### config.mk
export PLATFORM = asap7
export DESIGN_NAME = intt_fsm
export DESIGN_NICKNAME = d
export VERILOG_FILES = /design/src/rtl/intt_fsm.sv
export SDC_FILE = /design/constraint.sdc
export NUM_CORES = 1
export LEC_CHECK = 0
export ABC_AREA = 1
export BUFFER_PORTS_ARGS = -buffer_cell BUFx2_ASAP7_75t_R
export CAP_MARGIN = 20
export CORE_MARGIN = 1
export CORE_UTILIZATION = 48
export CORNER = TC
export CTS_BUF_LIST = BUFx2_ASAP7_75t_R BUFx4_ASAP7_75t_R BUFx8_ASAP7_75t_R
export DETAILED_ROUTE_END_ITERATION = 8
export GPL_TIMING_DRIVEN = 0
export PLACE_DENSITY = 0.7
export SKIP_LAST_GASP = 1
export SLEW_MARGIN = 5
export SYNTH_ARGS = -nofsm -noshare
export SYNTH_HDL_FRONTEND = slang
export SYNTH_SLANG_ARGS = --single-unit
### constraint.sdc
# times in ps, capacitances in fF
create_clock -name clk -period 305 [get_ports clk]
set_input_delay 15.25 -clock clk [delete_from_list [all_inputs] [get_ports clk]]
set_output_delay 15.25 -clock clk [all_outputs]
set_load 1 [all_outputs]
### src/rtl/intt_fsm.sv
// intt_fsm: sequencer for a 512-point inverse NTT built from four radix-4
// stages followed by one radix-2 stage. It generates the butterfly indices,
// the memory read strobe, and the delayed enable and write strobes that
// follow each issue through the butterfly pipeline.
module intt_fsm #(
    parameter int R4_LAT = 14,  // radix-4 read-to-write depth, must be >= 2
    parameter int R2_LAT = 8    // radix-2 read-to-write depth, must be >= 2
) (
    input  logic       clk,
    input  logic       rst,
    input  logic       start,
    output logic       busy,
    output logic       sel,
    output logic [2:0] p,
    output logic [6:0] k,
    output logic [6:0] j,
    output logic [6:0] i,
    output logic       ren,
    output logic       en,
    output logic       wen,
    output logic       done
);

    typedef enum logic [2:0] {
        IDLE     = 3'd0,
        R4_RUN   = 3'd1,
        R4_DRAIN = 3'd2,
        R2_RUN   = 3'd3,
        R2_DRAIN = 3'd4,
        DONE     = 3'd5
    } state_t;

    localparam int DW = 16;

    state_t        state, state_nxt;
    logic [2:0]    p_q, p_nxt;
    logic [6:0]    k_q, k_nxt;
    logic [6:0]    j_q, j_nxt;
    logic [6:0]    i_q, i_nxt;
    logic [DW-1:0] dcnt, dcnt_nxt;

    // Per-stage wrap limits; 2p reaches 6 so an 8-bit datapath never overflows.
    logic [3:0]    sh;
    logic [7:0]    jmax, kmax;
    logic          j_last, k_last, r4_last;

    // Issue-type tagged read strobes and their delay lines.
    logic                ren_r4, ren_r2;
    logic [R4_LAT-1:0]   r4_vld_pipe;
    logic [R2_LAT-1:0]   r2_vld_pipe;

    // Stage-dependent wrap points for the radix-4 counters.
    always_comb begin
        sh      = {p_q, 1'b0};
        jmax    = (8'd1 << sh) - 8'd1;
        kmax    = (8'd128 >> sh) - 8'd1;
        j_last  = ({1'b0, j_q} == jmax);
        k_last  = ({1'b0, k_q} == kmax);
        r4_last = (p_q == 3'd3) && j_last && k_last;
    end

    // State and counter registers.
    always_ff @(posedge clk or posedge rst) begin
        if (rst) begin
            state <= IDLE;
            p_q   <= '0;
            k_q   <= '0;
            j_q   <= '0;
            i_q   <= '0;
            dcnt  <= '0;
        end else begin
            state <= state_nxt;
            p_q   <= p_nxt;
            k_q   <= k_nxt;
            j_q   <= j_nxt;
            i_q   <= i_nxt;
            dcnt  <= dcnt_nxt;
        end
    end

    // Next-state and counter advance.
    always_comb begin
        state_nxt = state;
        p_nxt     = p_q;
        k_nxt     = k_q;
        j_nxt     = j_q;
        i_nxt     = i_q;
        dcnt_nxt  = dcnt;
        case (state)
            IDLE: begin
                if (start) begin
                    state_nxt = R4_RUN;
                    p_nxt     = '0;
                    k_nxt     = '0;
                    j_nxt     = '0;
                    i_nxt     = '0;
                end
            end
            R4_RUN: begin
                if (r4_last) begin
                    state_nxt = R4_DRAIN;
                    p_nxt     = '0;
                    k_nxt     = '0;
                    j_nxt     = '0;
                    dcnt_nxt  = '0;
                end else if (j_last) begin
                    j_nxt = '0;
                    if (k_last) begin
                        k_nxt = '0;
                        p_nxt = p_q + 3'd1;
                    end else begin
                        k_nxt = k_q + 7'd1;
                    end
                end else begin
                    j_nxt = j_q + 7'd1;
                end
            end
            R4_DRAIN: begin
                // Drain holds R4_LAT+1 cycles so the last radix-4 write lands
                // before the first radix-2 read.
                if (dcnt == DW'(R4_LAT)) begin
                    state_nxt = R2_RUN;
                    i_nxt     = '0;
                    dcnt_nxt  = '0;
                end else begin
                    dcnt_nxt = dcnt + 1'b1;
                end
            end
            R2_RUN: begin
                if (i_q == 7'd127) begin
                    state_nxt = R2_DRAIN;
                    i_nxt     = '0;
                    dcnt_nxt  = '0;
                end else begin
                    i_nxt = i_q + 7'd1;
                end
            end
            R2_DRAIN: begin
                if (dcnt == DW'(R2_LAT)) begin
                    state_nxt = DONE;
                    dcnt_nxt  = '0;
                end else begin
                    dcnt_nxt = dcnt + 1'b1;
                end
            end
            DONE:    state_nxt = IDLE;
            default: state_nxt = IDLE;
        endcase
    end

    // Read strobe: issue flag delayed one cycle, tagged by butterfly type.
    always_ff @(posedge clk or posedge rst) begin
        if (rst) begin
            ren_r4 <= 1'b0;
            ren_r2 <= 1'b0;
        end else begin
            ren_r4 <= (state == R4_RUN);
            ren_r2 <= (state == R2_RUN);
        end
    end

    // Delay lines: stage n holds a read issued n+1 cycles ago.
    always_ff @(posedge clk or posedge rst) begin
        if (rst) begin
            r4_vld_pipe <= '0;
            r2_vld_pipe <= '0;
        end else begin
            r4_vld_pipe <= {r4_vld_pipe[R4_LAT-2:0], ren_r4};
            r2_vld_pipe <= {r2_vld_pipe[R2_LAT-2:0], ren_r2};
        end
    end

    assign busy = (state != IDLE);
    assign sel  = (state == R4_RUN) || (state == R4_DRAIN);
    assign done = (state == DONE);
    assign p    = p_q;
    assign k    = k_q;
    assign j    = j_q;
    assign i    = i_q;
    assign ren  = ren_r4 | ren_r2;
    assign en   = r4_vld_pipe[R4_LAT-2] | r2_vld_pipe[R2_LAT-2];
    assign wen  = r4_vld_pipe[R4_LAT-1] | r2_vld_pipe[R2_LAT-1];

endmodule

# Word-level counts from Yosys, hierarchy flattened
# Index checks and enable logic that the tools add are counted.
dict set report op_classes {
  add_sub_neg 7
  eq_ne 18
  shift 2
  mux 27
  n_bitwise 3
  reduce_logical 14
}
# op count
set ops {}
lappend ops {{2-to-1 mux 16 bit} 4}
lappend ops {{one-hot mux 16 bit (4 select lines)} 1}
lappend ops {{2-to-1 mux 7 bit} 8}
lappend ops {{equality test 16 x 4 -> 1 bit, second input constant} 2}
lappend ops {{one-hot mux 7 bit (2 select lines)} 2}
lappend ops {{2-to-1 mux 3 bit} 9}
lappend ops {{adder 7 x 1 -> 7 bit, second input constant} 3}
lappend ops {{one-hot mux 7 bit (3 select lines)} 1}
lappend ops {{adder 16 x 1 -> 16 bit, second input constant} 1}
lappend ops {{equality test 7 x 8 -> 1 bit} 2}
lappend ops {{subtractor 8 x 1 -> 8 bit, second input constant} 2}
lappend ops {{one-hot mux 3 bit (5 select lines)} 1}
lappend ops {{!= test 2 bit, second input constant} 5}
lappend ops {{equality test 3 x 2 -> 1 bit, second input constant} 3}
lappend ops {{AND reduction 3 bit} 3}
lappend ops {{left shift 1 x 4 -> 8 bit, first input constant} 1}
lappend ops {{right shift 8 x 4 -> 8 bit, first input constant} 1}
lappend ops {{equality test 7 bit, second input constant} 1}
lappend ops {{equality test 3 bit, second input constant} 2}
lappend ops {{!= test 3 bit, second input constant} 2}
lappend ops {{one-hot mux 3 bit (2 select lines)} 1}
lappend ops {{nonzero test 3 bit} 2}
lappend ops {{AND reduction 5 bit} 1}
lappend ops {{AND reduction 4 bit} 1}
lappend ops {{other kinds (9)} 12}
dict set report totals {
  register_bits 67
  in_bits 3
  output_inout_bits 30
  wordCells 81
}

# Longest topological paths before layout
# Gate-level depths: netlist (run 1).
dict set report depth {
  ltp_word 7
  ltp_mapped 11
  depth_no_buf 10
}

# Worst setup path before layout (run 1)
# No wires, ideal clock.
dict set report synth_path {
  path_kind {reg-to-reg}
  startpoint {register i_q[1] (netlist: i[1])}
  endpoint {register dcnt[3]}
  setup_ps 28.6
  arrival_ps 269.5
  required_time_ps 276.4
  path_slack_ps 6.8
  path_stages_with_launch 9
  n_path_buf 1
  synth_period_minus_slack_ps 298.2
  cell_sequence {DFFASRHQNx1 > NOR2x1 > NAND3x1 > NOR3x1 > AOI21x1 > AO21x1 > NOR2x2 > BUFx12f > OAI21x1}
}
dict set report synth_via {
  elab_chain_cells 3
}
# element line_no
set synth_rtl {}
lappend synth_rtl {{from (decl)} 39} ;# logic [6:0] i_q, i_nxt;
lappend synth_rtl {{from (signal assigned)} 76} ;# i_q <= i_nxt;
lappend synth_rtl {{equality test 7 bit} 130} ;# if (i_q == 7'd127) begin
lappend synth_rtl {{!= test 2 bit (no source line)} -}
lappend synth_rtl {{AND reduction 3 bit (no source line)} -}
lappend synth_rtl {{to (signal assigned)} 77} ;# dcnt <= dcnt_nxt;
lappend synth_rtl {{to (decl)} 40} ;# logic [DW-1:0] dcnt, dcnt_nxt;
# No other way between the ends.
# A chain may end at the register's enable or synchronous reset.

# Worst setup path after layout (run 1)
dict set report layout_path {
  startpoint {register p_q[1] (netlist: p[1])}
  endpoint {register dcnt[4]}
}
dict set report layout_via {
  elab_chain_cells 7
  word_cells_on_any_way 11
  cone_classes {2 x add/sub; 4 x eq/ne; 2 x shift; 3 x reduce/logical}
}
# element line_no
set layout_rtl {}
lappend layout_rtl {{from (decl)} 36} ;# logic [2:0] p_q, p_nxt;
lappend layout_rtl {{from (signal assigned)} 73} ;# p_q <= p_nxt;
lappend layout_rtl {{parallel branches: the longest is 4 deep, another holds subtractor 8 x 1 -> 8 bit} -}
lappend layout_rtl {{logical AND 1 bit *} 59} ;# r4_last = (p_q == 3'd3) && j_last && k_last;
lappend layout_rtl {{!= test 2 bit (no source line) *} -}
lappend layout_rtl {{AND reduction 3 bit (no source line) *} -}
# Every way passes the cells marked *.

==> run_results.csv, run 1 <==
group,metric,value,unit
run_status,status,"complete, no violations",
sta,finalClockSkew,4.32,ps
synth,synth.avg_cell_area,0.137,sq um
grt,grt_pass1_vias,3538,
sta,fin_crit_sh,97.4,%
floorplanning,die_w,12.9,um
synth,synthFlopType,"DFFASRHQNx1",
power_and_ir_drop,p_leak,51.0,nW
sta,rsz0062_at_grt,"true",
power_and_ir_drop,vdd_drop_max,6.67,mV
floorplanning,die_y,12.9,um
power_and_ir_drop,switching_share,46.0,%
cts,cts_buffers,9,
grt,use_m3,15.4,%
critical_path,reg2reg_from,"p[1]",
worst_hold_path,hold_path_depth,4,
critical_path,rrSetupSlack,8,ps
route,vias_per_cell,5.86,
finish,final_nets,550,
critical_path,path_class,"register to register",
power_and_ir_drop,pwr-share-comb,50.8,%
sta,worst_slew_margin_rel,81.3,%
floorplanning,initial_core_util,48.7,%
finish,diodes,0,
cts,clock_path_buffers,2,
synth,synthMostInstantiatedCell,"INVx1",
placed_design,dpl.hpwl,711,um
critical_path,cp_data_arrival_time,342,ps
synth,synth_area,57.1,sq um
route,wl_per_cell,1.47,um
sta,slew_viol_final,0,
job,drv_cap,0,
floorplanning,core,117,sq um
power_and_ir_drop,p_int,563,uW
route,postRouteAntennaNets,0,
sta,fmax,3370,MHz
power_and_ir_drop,powerDensity,15100,nW/um^2
power_and_ir_drop,pwr-share-seq,32.5,%
cts,path_clk_slew,25,ps
floorplanning,rows,40,
cts,root_buffer,"BUFx4",
route,routed-wl-m4,53,um
sta,hold_viol,0,
grt,grt_usage,7.19,%
synth,ys_ff_latch,67,
synth,yosys.area.top_type_share,44.5,%
critical_path,cp_max_fo,10,
grt,grt_max_degree,30,
finish,fillers,636,
placed_design,io_buffers,32,
cts,clk_latency,64,ps
route,drc,0,
route,drtIter0Drc,76,
sta,tightest_slew,59.9,ps
critical_path,worstPathRequired,350,ps
finish,post-route-util,58.7,%
synth,synth.distinct_cells,28,
synth,synth_area_leaders,"DFFASRHQNx1 (44%), NAND2x1 (9.5%), OAI21x1 (8.6%), NOR2x1 (6.4%), INVx1 (5.3%)",
sta,period_minus_slack,297,ps
placed_design,place_area,65.3,sq um
worst_hold_path,hold_start,"start",
critical_path,end_kind,"register",
grt,global_route.usage.m4,1.88,%
finish,syn_to_final_growth,20.5,%
floorplanning,die-area,167,sq um
route,route.m3.wl,498,um
grt,grt_pass1_wl,1.57,mm
cts,numClockSinks,67,
sta,setup_viol,0,
synth,yosys-top-cells-count,"INVx1 (69), DFFASRHQNx1 (67), NAND2x1 (62)",
critical_path,r2r_cells,9,
synth,synth_top_area_cell,"DFFASRHQNx1",
synth,synthArstFlopShare,100,%
finish,layout-drive-gt1-share,24.3,%
cts,htree_levels,3,
worst_hold_path,min_path_type,"primary input to register",
route,drtPass1Iterations,3,
route,via_count,3705,
synth,synth-warning-count,1,
route,routed_wl,926,um
grt,grtUsagem2,15.2,%
grt,top_usage_layer,"M3",
route,wl_m2,342,um
synth,syn_inst,416,
power_and_ir_drop,pwr-share-clk,16.6,%
synth,ys_seq_area_share,44.5,%
floorplanning,ios,33,
power_and_ir_drop,p_sw,478,uW
grt,globalRouteOverflowTotal,0,
finish,design_area,68.8,sq um
critical_path,cp-startpoint,"p[1]",
cts,tritoncts,"built",
placed_design,gp_congestion,0.500,
critical_path,startpoint_type,"register",
==> layout by cell type (no fill, tap or decap), types with 2 or more instances in the layout <==
| cell | instances |
|---|---|
| DFFASRHQNx1 | 67 |
| TIEHIx1 | 67 |
| INVx1 | 66 |
| NAND2x1 | 61 |
| BUFx2 | 43 |
| OAI21x1 | 42 |
| NOR2x1 | 41 |
| AOI21x1 | 19 |
| BUFx3 | 17 |
| AO21x1 | 16 |
| INVx2 | 14 |
| NAND3x1 | 10 |
| AND2x2 | 9 |
| BUFx4 | 9 |
| OA21x2 | 8 |
| AND3x1 | 8 |
| OR3x1 | 8 |
| NOR3x1 | 8 |
| XOR2x2 | 6 |
| BUFx6f | 5 |
| NOR2x2 | 4 |
| NAND2x2 | 4 |
| INVx5 | 3 |
| INVx6 | 2 |
| INVx3 | 2 |
| OR4x1 | 2 |
| AO32x1 | 2 |
| BUFx16f | 2 |
==> through the flow <==
stage                     setup WS, ps  hold WS, ps  power [mW]  cells  setup TNS (ps)
after floorplan                   6.84         38.4       0.745    482               0
final                             7.84         13.0        1.04    632               0
after CTS                         3.15        0.874        1.02    620               0
after global routing             -1.23         9.06        1.09    632           -8.83
after global placement           -17.0         47.3       0.821    594            -228
after detailed placement         -17.7         32.0       0.829    596            -243
==> critical path, cell delays in order, from the launching register on <==
cell and delay [ps]:
DFFASRHQNx1 63, BUFx6f 28, NAND2x1 21, AND2x2 25, AO21x1 25, NOR3x1 22, AOI21x1 30, NOR2x2 23
BUFx12f 25, OAI21x1 13
==> what timing repair did <==
action                                  4_1_cts  5_1_grt
setup buffers                                 4       11
hold buffers                                  4        1
hold endpoints to repair                     23        2
resized for setup                             1        7
endpoints found under the setup margin       24       27
pin swaps                                     1        5
==> final timing paths <==
path                             endpoint
setup / recovery                  dcnt[4]
hold / removal                       j[0]
setup reg to reg                  dcnt[4]
hold reg to reg            r2_vld_pipe[5]
max in group asynchronous            i[4]
min in group asynchronous  r2_vld_pipe[5]
==> metal layers <==
layer,vias to the layer above,part of all wire [%]
M7,-,0
M6,0,0
M5,0,3.3
M4,35,5.7
M3,130,54
M2,2060,37
M1,1480,-
==> power groups by stage <==
stage / clock [mW] / combinational [mW] / sequential (mW)
after floorplan: 0 / 0.401 / 0.344
after global placement: 0 / 0.472 / 0.349
after detailed placement: 0 / 0.479 / 0.350
after CTS: 0.176 / 0.505 / 0.339
after global routing: 0.184 / 0.558 / 0.344
final: 0.173 / 0.529 / 0.339
==> layout make-up <==
type	count	area [sq um]	share of cell area, %
clock inverter	7	0.642	0.933
sequential	67	25.4	36.9
buffer	15	1.66	2.42
timing repair buffer	54	4.71	6.85
inverter	82	3.98	5.79
clock buffer	9	0.919	1.34
multi-input combinational	251	26.2	38.1
tap	80	2.33	3.39
tie	67	2.93	4.26
==> sequential cells by signal (all words and copies together), names as in the netlist <==
name / flops
dcnt: 16
r4_vld_pipe: 14
r2_vld_pipe: 8
i: 7
j: 7
k: 7
p: 3
state: 3
ren_r2: 1
ren_r4: 1
==> cell families after synthesis <==
logic type | after synthesis | share of synthesized area [%]
DFF | 67 | 44.5
buffers and inverters | 97 | 9.73
AOI/OAI and AO/OA | 89 | 17.1
and+or+nand+nor | 156 | 26.9
other | 1 | 0.0766
xor gates and xnor gates | 6 | 1.69
Note: power is estimated with default switching activity, not from simulation.
==> run 2: changes to the inputs <==
CORE_UTILIZATION = 55   (was 48)
CTS_CLUSTER_DIAMETER = 10   (was default)
PLACE_DENSITY = 0.79   (was 0.7)
==> run 2 against run 1 <==
  * Die area fell by 11%
  * Flip-flop and latch count did not move
  * Final area increased by 2.3%
  * Utilization up 11 points
  * Via count grew 1.9%
  * Clock-buffer cell count unchanged
  * Total power rose by 2.0%
  * Sequential power decreased by 1%
  * Largest cell class unchanged
==> run_results.csv, run 2 (synthesized netlist as in run 1, its figures left out) <==
group,metric,value,unit
cts,clock_path_buffers,2,
floorplanning,initial_core_util,56.3,%
route,wl_per_cell,1.46,um
finish,layout-drive-gt1-share,26.1,%
route,route.m3.wl,487,um
sta,setup_viol,0,
power_and_ir_drop,powerDensity,15100,nW/um^2
floorplanning,rows,37,
power_and_ir_drop,p_leak,53.2,nW
sta,worst_slew_margin_rel,61.6,%
cts,htree_levels,3,
sta,rsz0062_at_grt,"true",
power_and_ir_drop,vdd_drop_max,5.90,mV
critical_path,startpoint_type,"register",
finish,diodes,0,
floorplanning,die-area,149,sq um
critical_path,worstPathRequired,350,ps
floorplanning,ios,33,
finish,reg_top3,"dcnt (16), r4_vld_pipe (14), r2_vld_pipe (8)",
critical_path,cp_max_fo,8,
finish,syn_to_final_growth,23.2,%
critical_path,cp_data_arrival_time,346,ps
route,via_count,3774,
route,routed-wl-m4,71,um
sta,finalWorstSetupSlack,4.45,ps
sta,fmax,3330,MHz
finish,largest_reg_flops,16,
sta,fin_setup_tns,0,ps
critical_path,cp_slowest_cell,"DFFASRHQNx1",
placed_design,dpl.hpwl,691,um
grt,grt_pass1_wl,1.56,mm
route,vias_per_cell,5.92,
cts,tritoncts,"built",
route,drtIter0Drc,79,
route,routed_wl,932,um
route,drc,0,
sta,tightest_slew,123,ps
critical_path,path_buf_inv,2,
sta,worst_hold_slack,2.04,ps
placed_design,gp_congestion,0.531,
critical_path,crit_chain,"BUFx6f -> AND2x4 -> AOI21x1 -> NOR2x1 -> NAND2x1 -> NOR3x1 -> AOI21x1 -> NOR2x2 -> BUFx6f -> OAI21x1",
finish,multiInputGateArea,26.3,sq um
run_status,status,"complete, no violations",
critical_path,path_class,"register to register",
grt,grt_max_degree,27,
cts,clk_latency,67,ps
finish,fillers,537,
route,wl_m2,345,um
cts,numClockSinks,67,
sta,fin_crit_sh,98.5,%
placed_design,pre_cts_slack,-16.1,ps
finish,largest_register,"dcnt",
critical_path,slowest_delay,69,ps
critical_path,end_kind,"register",
grt,globalRouteOverflowTotal,0,
finish,register_area,25.4,sq um
sta,finalClockSkew,7.46,ps
route,postRouteAntennaNets,0,
grt,grt_usage,7.86,%
critical_path,crit_family,"simple AND/OR/NAND/NOR gates",
cts,path_clk_slew,44,ps
sta,slew_viol_final,0,
finish,final_nets,562,
worst_hold_path,min_path_type,"primary input to async pin",
sta,hold_viol,0,
sta,period_minus_slack,301,ps
cts,root_buffer,"BUFx2",
grt,grt_pass1_vias,3574,
route,drtPass1Iterations,4,
job,drv_cap,0,
floorplanning,core,101,sq um
cts,cts_buffers,9,
finish,layout_common_cells,"DFFASRHQNx1 (67), TIEHIx1 (67), INVx1 (65), NAND2x1 (61), BUFx2 (51)",
floorplanning,die_w,12.2,um
floorplanning,die_y,12.2,um
placed_design,io_buffers,32,
[run 2: cell count changes in the layout (fill, tap and decap cells not counted)]
| cell | previous run | this run |
|---|---|---|
| BUFx2 | 43 | 51 |
| BUFx5 | 1 | 0 |
| AND2x2 | 9 | 7 |
| BUFx16f | 2 | 1 |
| BUFx6f | 5 | 8 |
| BUFx4 | 9 | 0 |
| INVx1 | 66 | 65 |
| INVx2 | 14 | 15 |
| CKINVDCx5p33 | 0 | 1 |
| INVx5 | 3 | 0 |
| AND2x4 | 0 | 2 |
| CKINVDCx6p67 | 0 | 2 |
| BUFx3 | 17 | 28 |
| BUFx12f | 1 | 2 |
[run 2: through the flow]
stage	cells	power [mW]	util (%)	cell area (sq um)
finish	638	1.06	69.4	70.3
global route	638	1.10	69.4	70.3
CTS	617	1.01	67.1	68.1
detailed placement	590	0.827	64.1	65.1
global placement	588	0.819	63.6	64.5
floorplan	482	0.745	-	60.0
[run 2: metal layers]
metal,GRT usage [%],vias to the layer above,share of wire [%]
M1,-,1504,-
M7,0,-,0
M4,1.84,34,7.6
M3,16.5,166,52
M2,17.6,2070,37
M5,2.46,0,2.9
M6,0,0,0
[run 2: power by group]
group	internal, mW	switching, mW
Clock	0.0445	0.115
Combinational	0.231	0.337
Sequential	0.291	0.0429
Total	0.567	0.495
[run 2: worst min-delay path, stage by stage]
cell   delay [ps]
BUFx2          15
BUFx2          17
BUFx2          18
INVx2          44
[run 2: repair_timing]
item | in CTS | in global routing
resized for setup | 1 | 13
pin swaps | 4 | 6
hold buffers | 3 | 1
endpoints found under the hold margin | 29 | 1
endpoints found under the setup margin | 26 | 29
setup buffers | 8 | 20
[run 2: final cells by class]
type	instances	share of cell area [%]
well taps	74	3.07
flip-flops and latches	67	36.1
clock buffers	9	0.933
inverters	82	5.68
repair buffers	66	8.21
plain buffers	15	2.49
multi-input cells	251	37.4
tie cells	67	4.17
clock inverters	7	1.93
[run 2: path summary, 6_finish.rpt]
| check | from | end | slack (ps) | depth (start not counted) |
|---|---|---|---|---|
| max | p[2] | dcnt[11] | 4 | 10 |
| min | rst | r4_vld_pipe[13] | 2 | 4 |
| max reg2reg | p[2] | dcnt[11] | 4 | 10 |
| min reg2reg | r4_vld_pipe[2] | r4_vld_pipe[3] | 39 | 1 |
| max in group asynchronous | rst | dcnt[15] | 186 | 6 |
| min in group clk | start | j[0] | 21 | 5 |
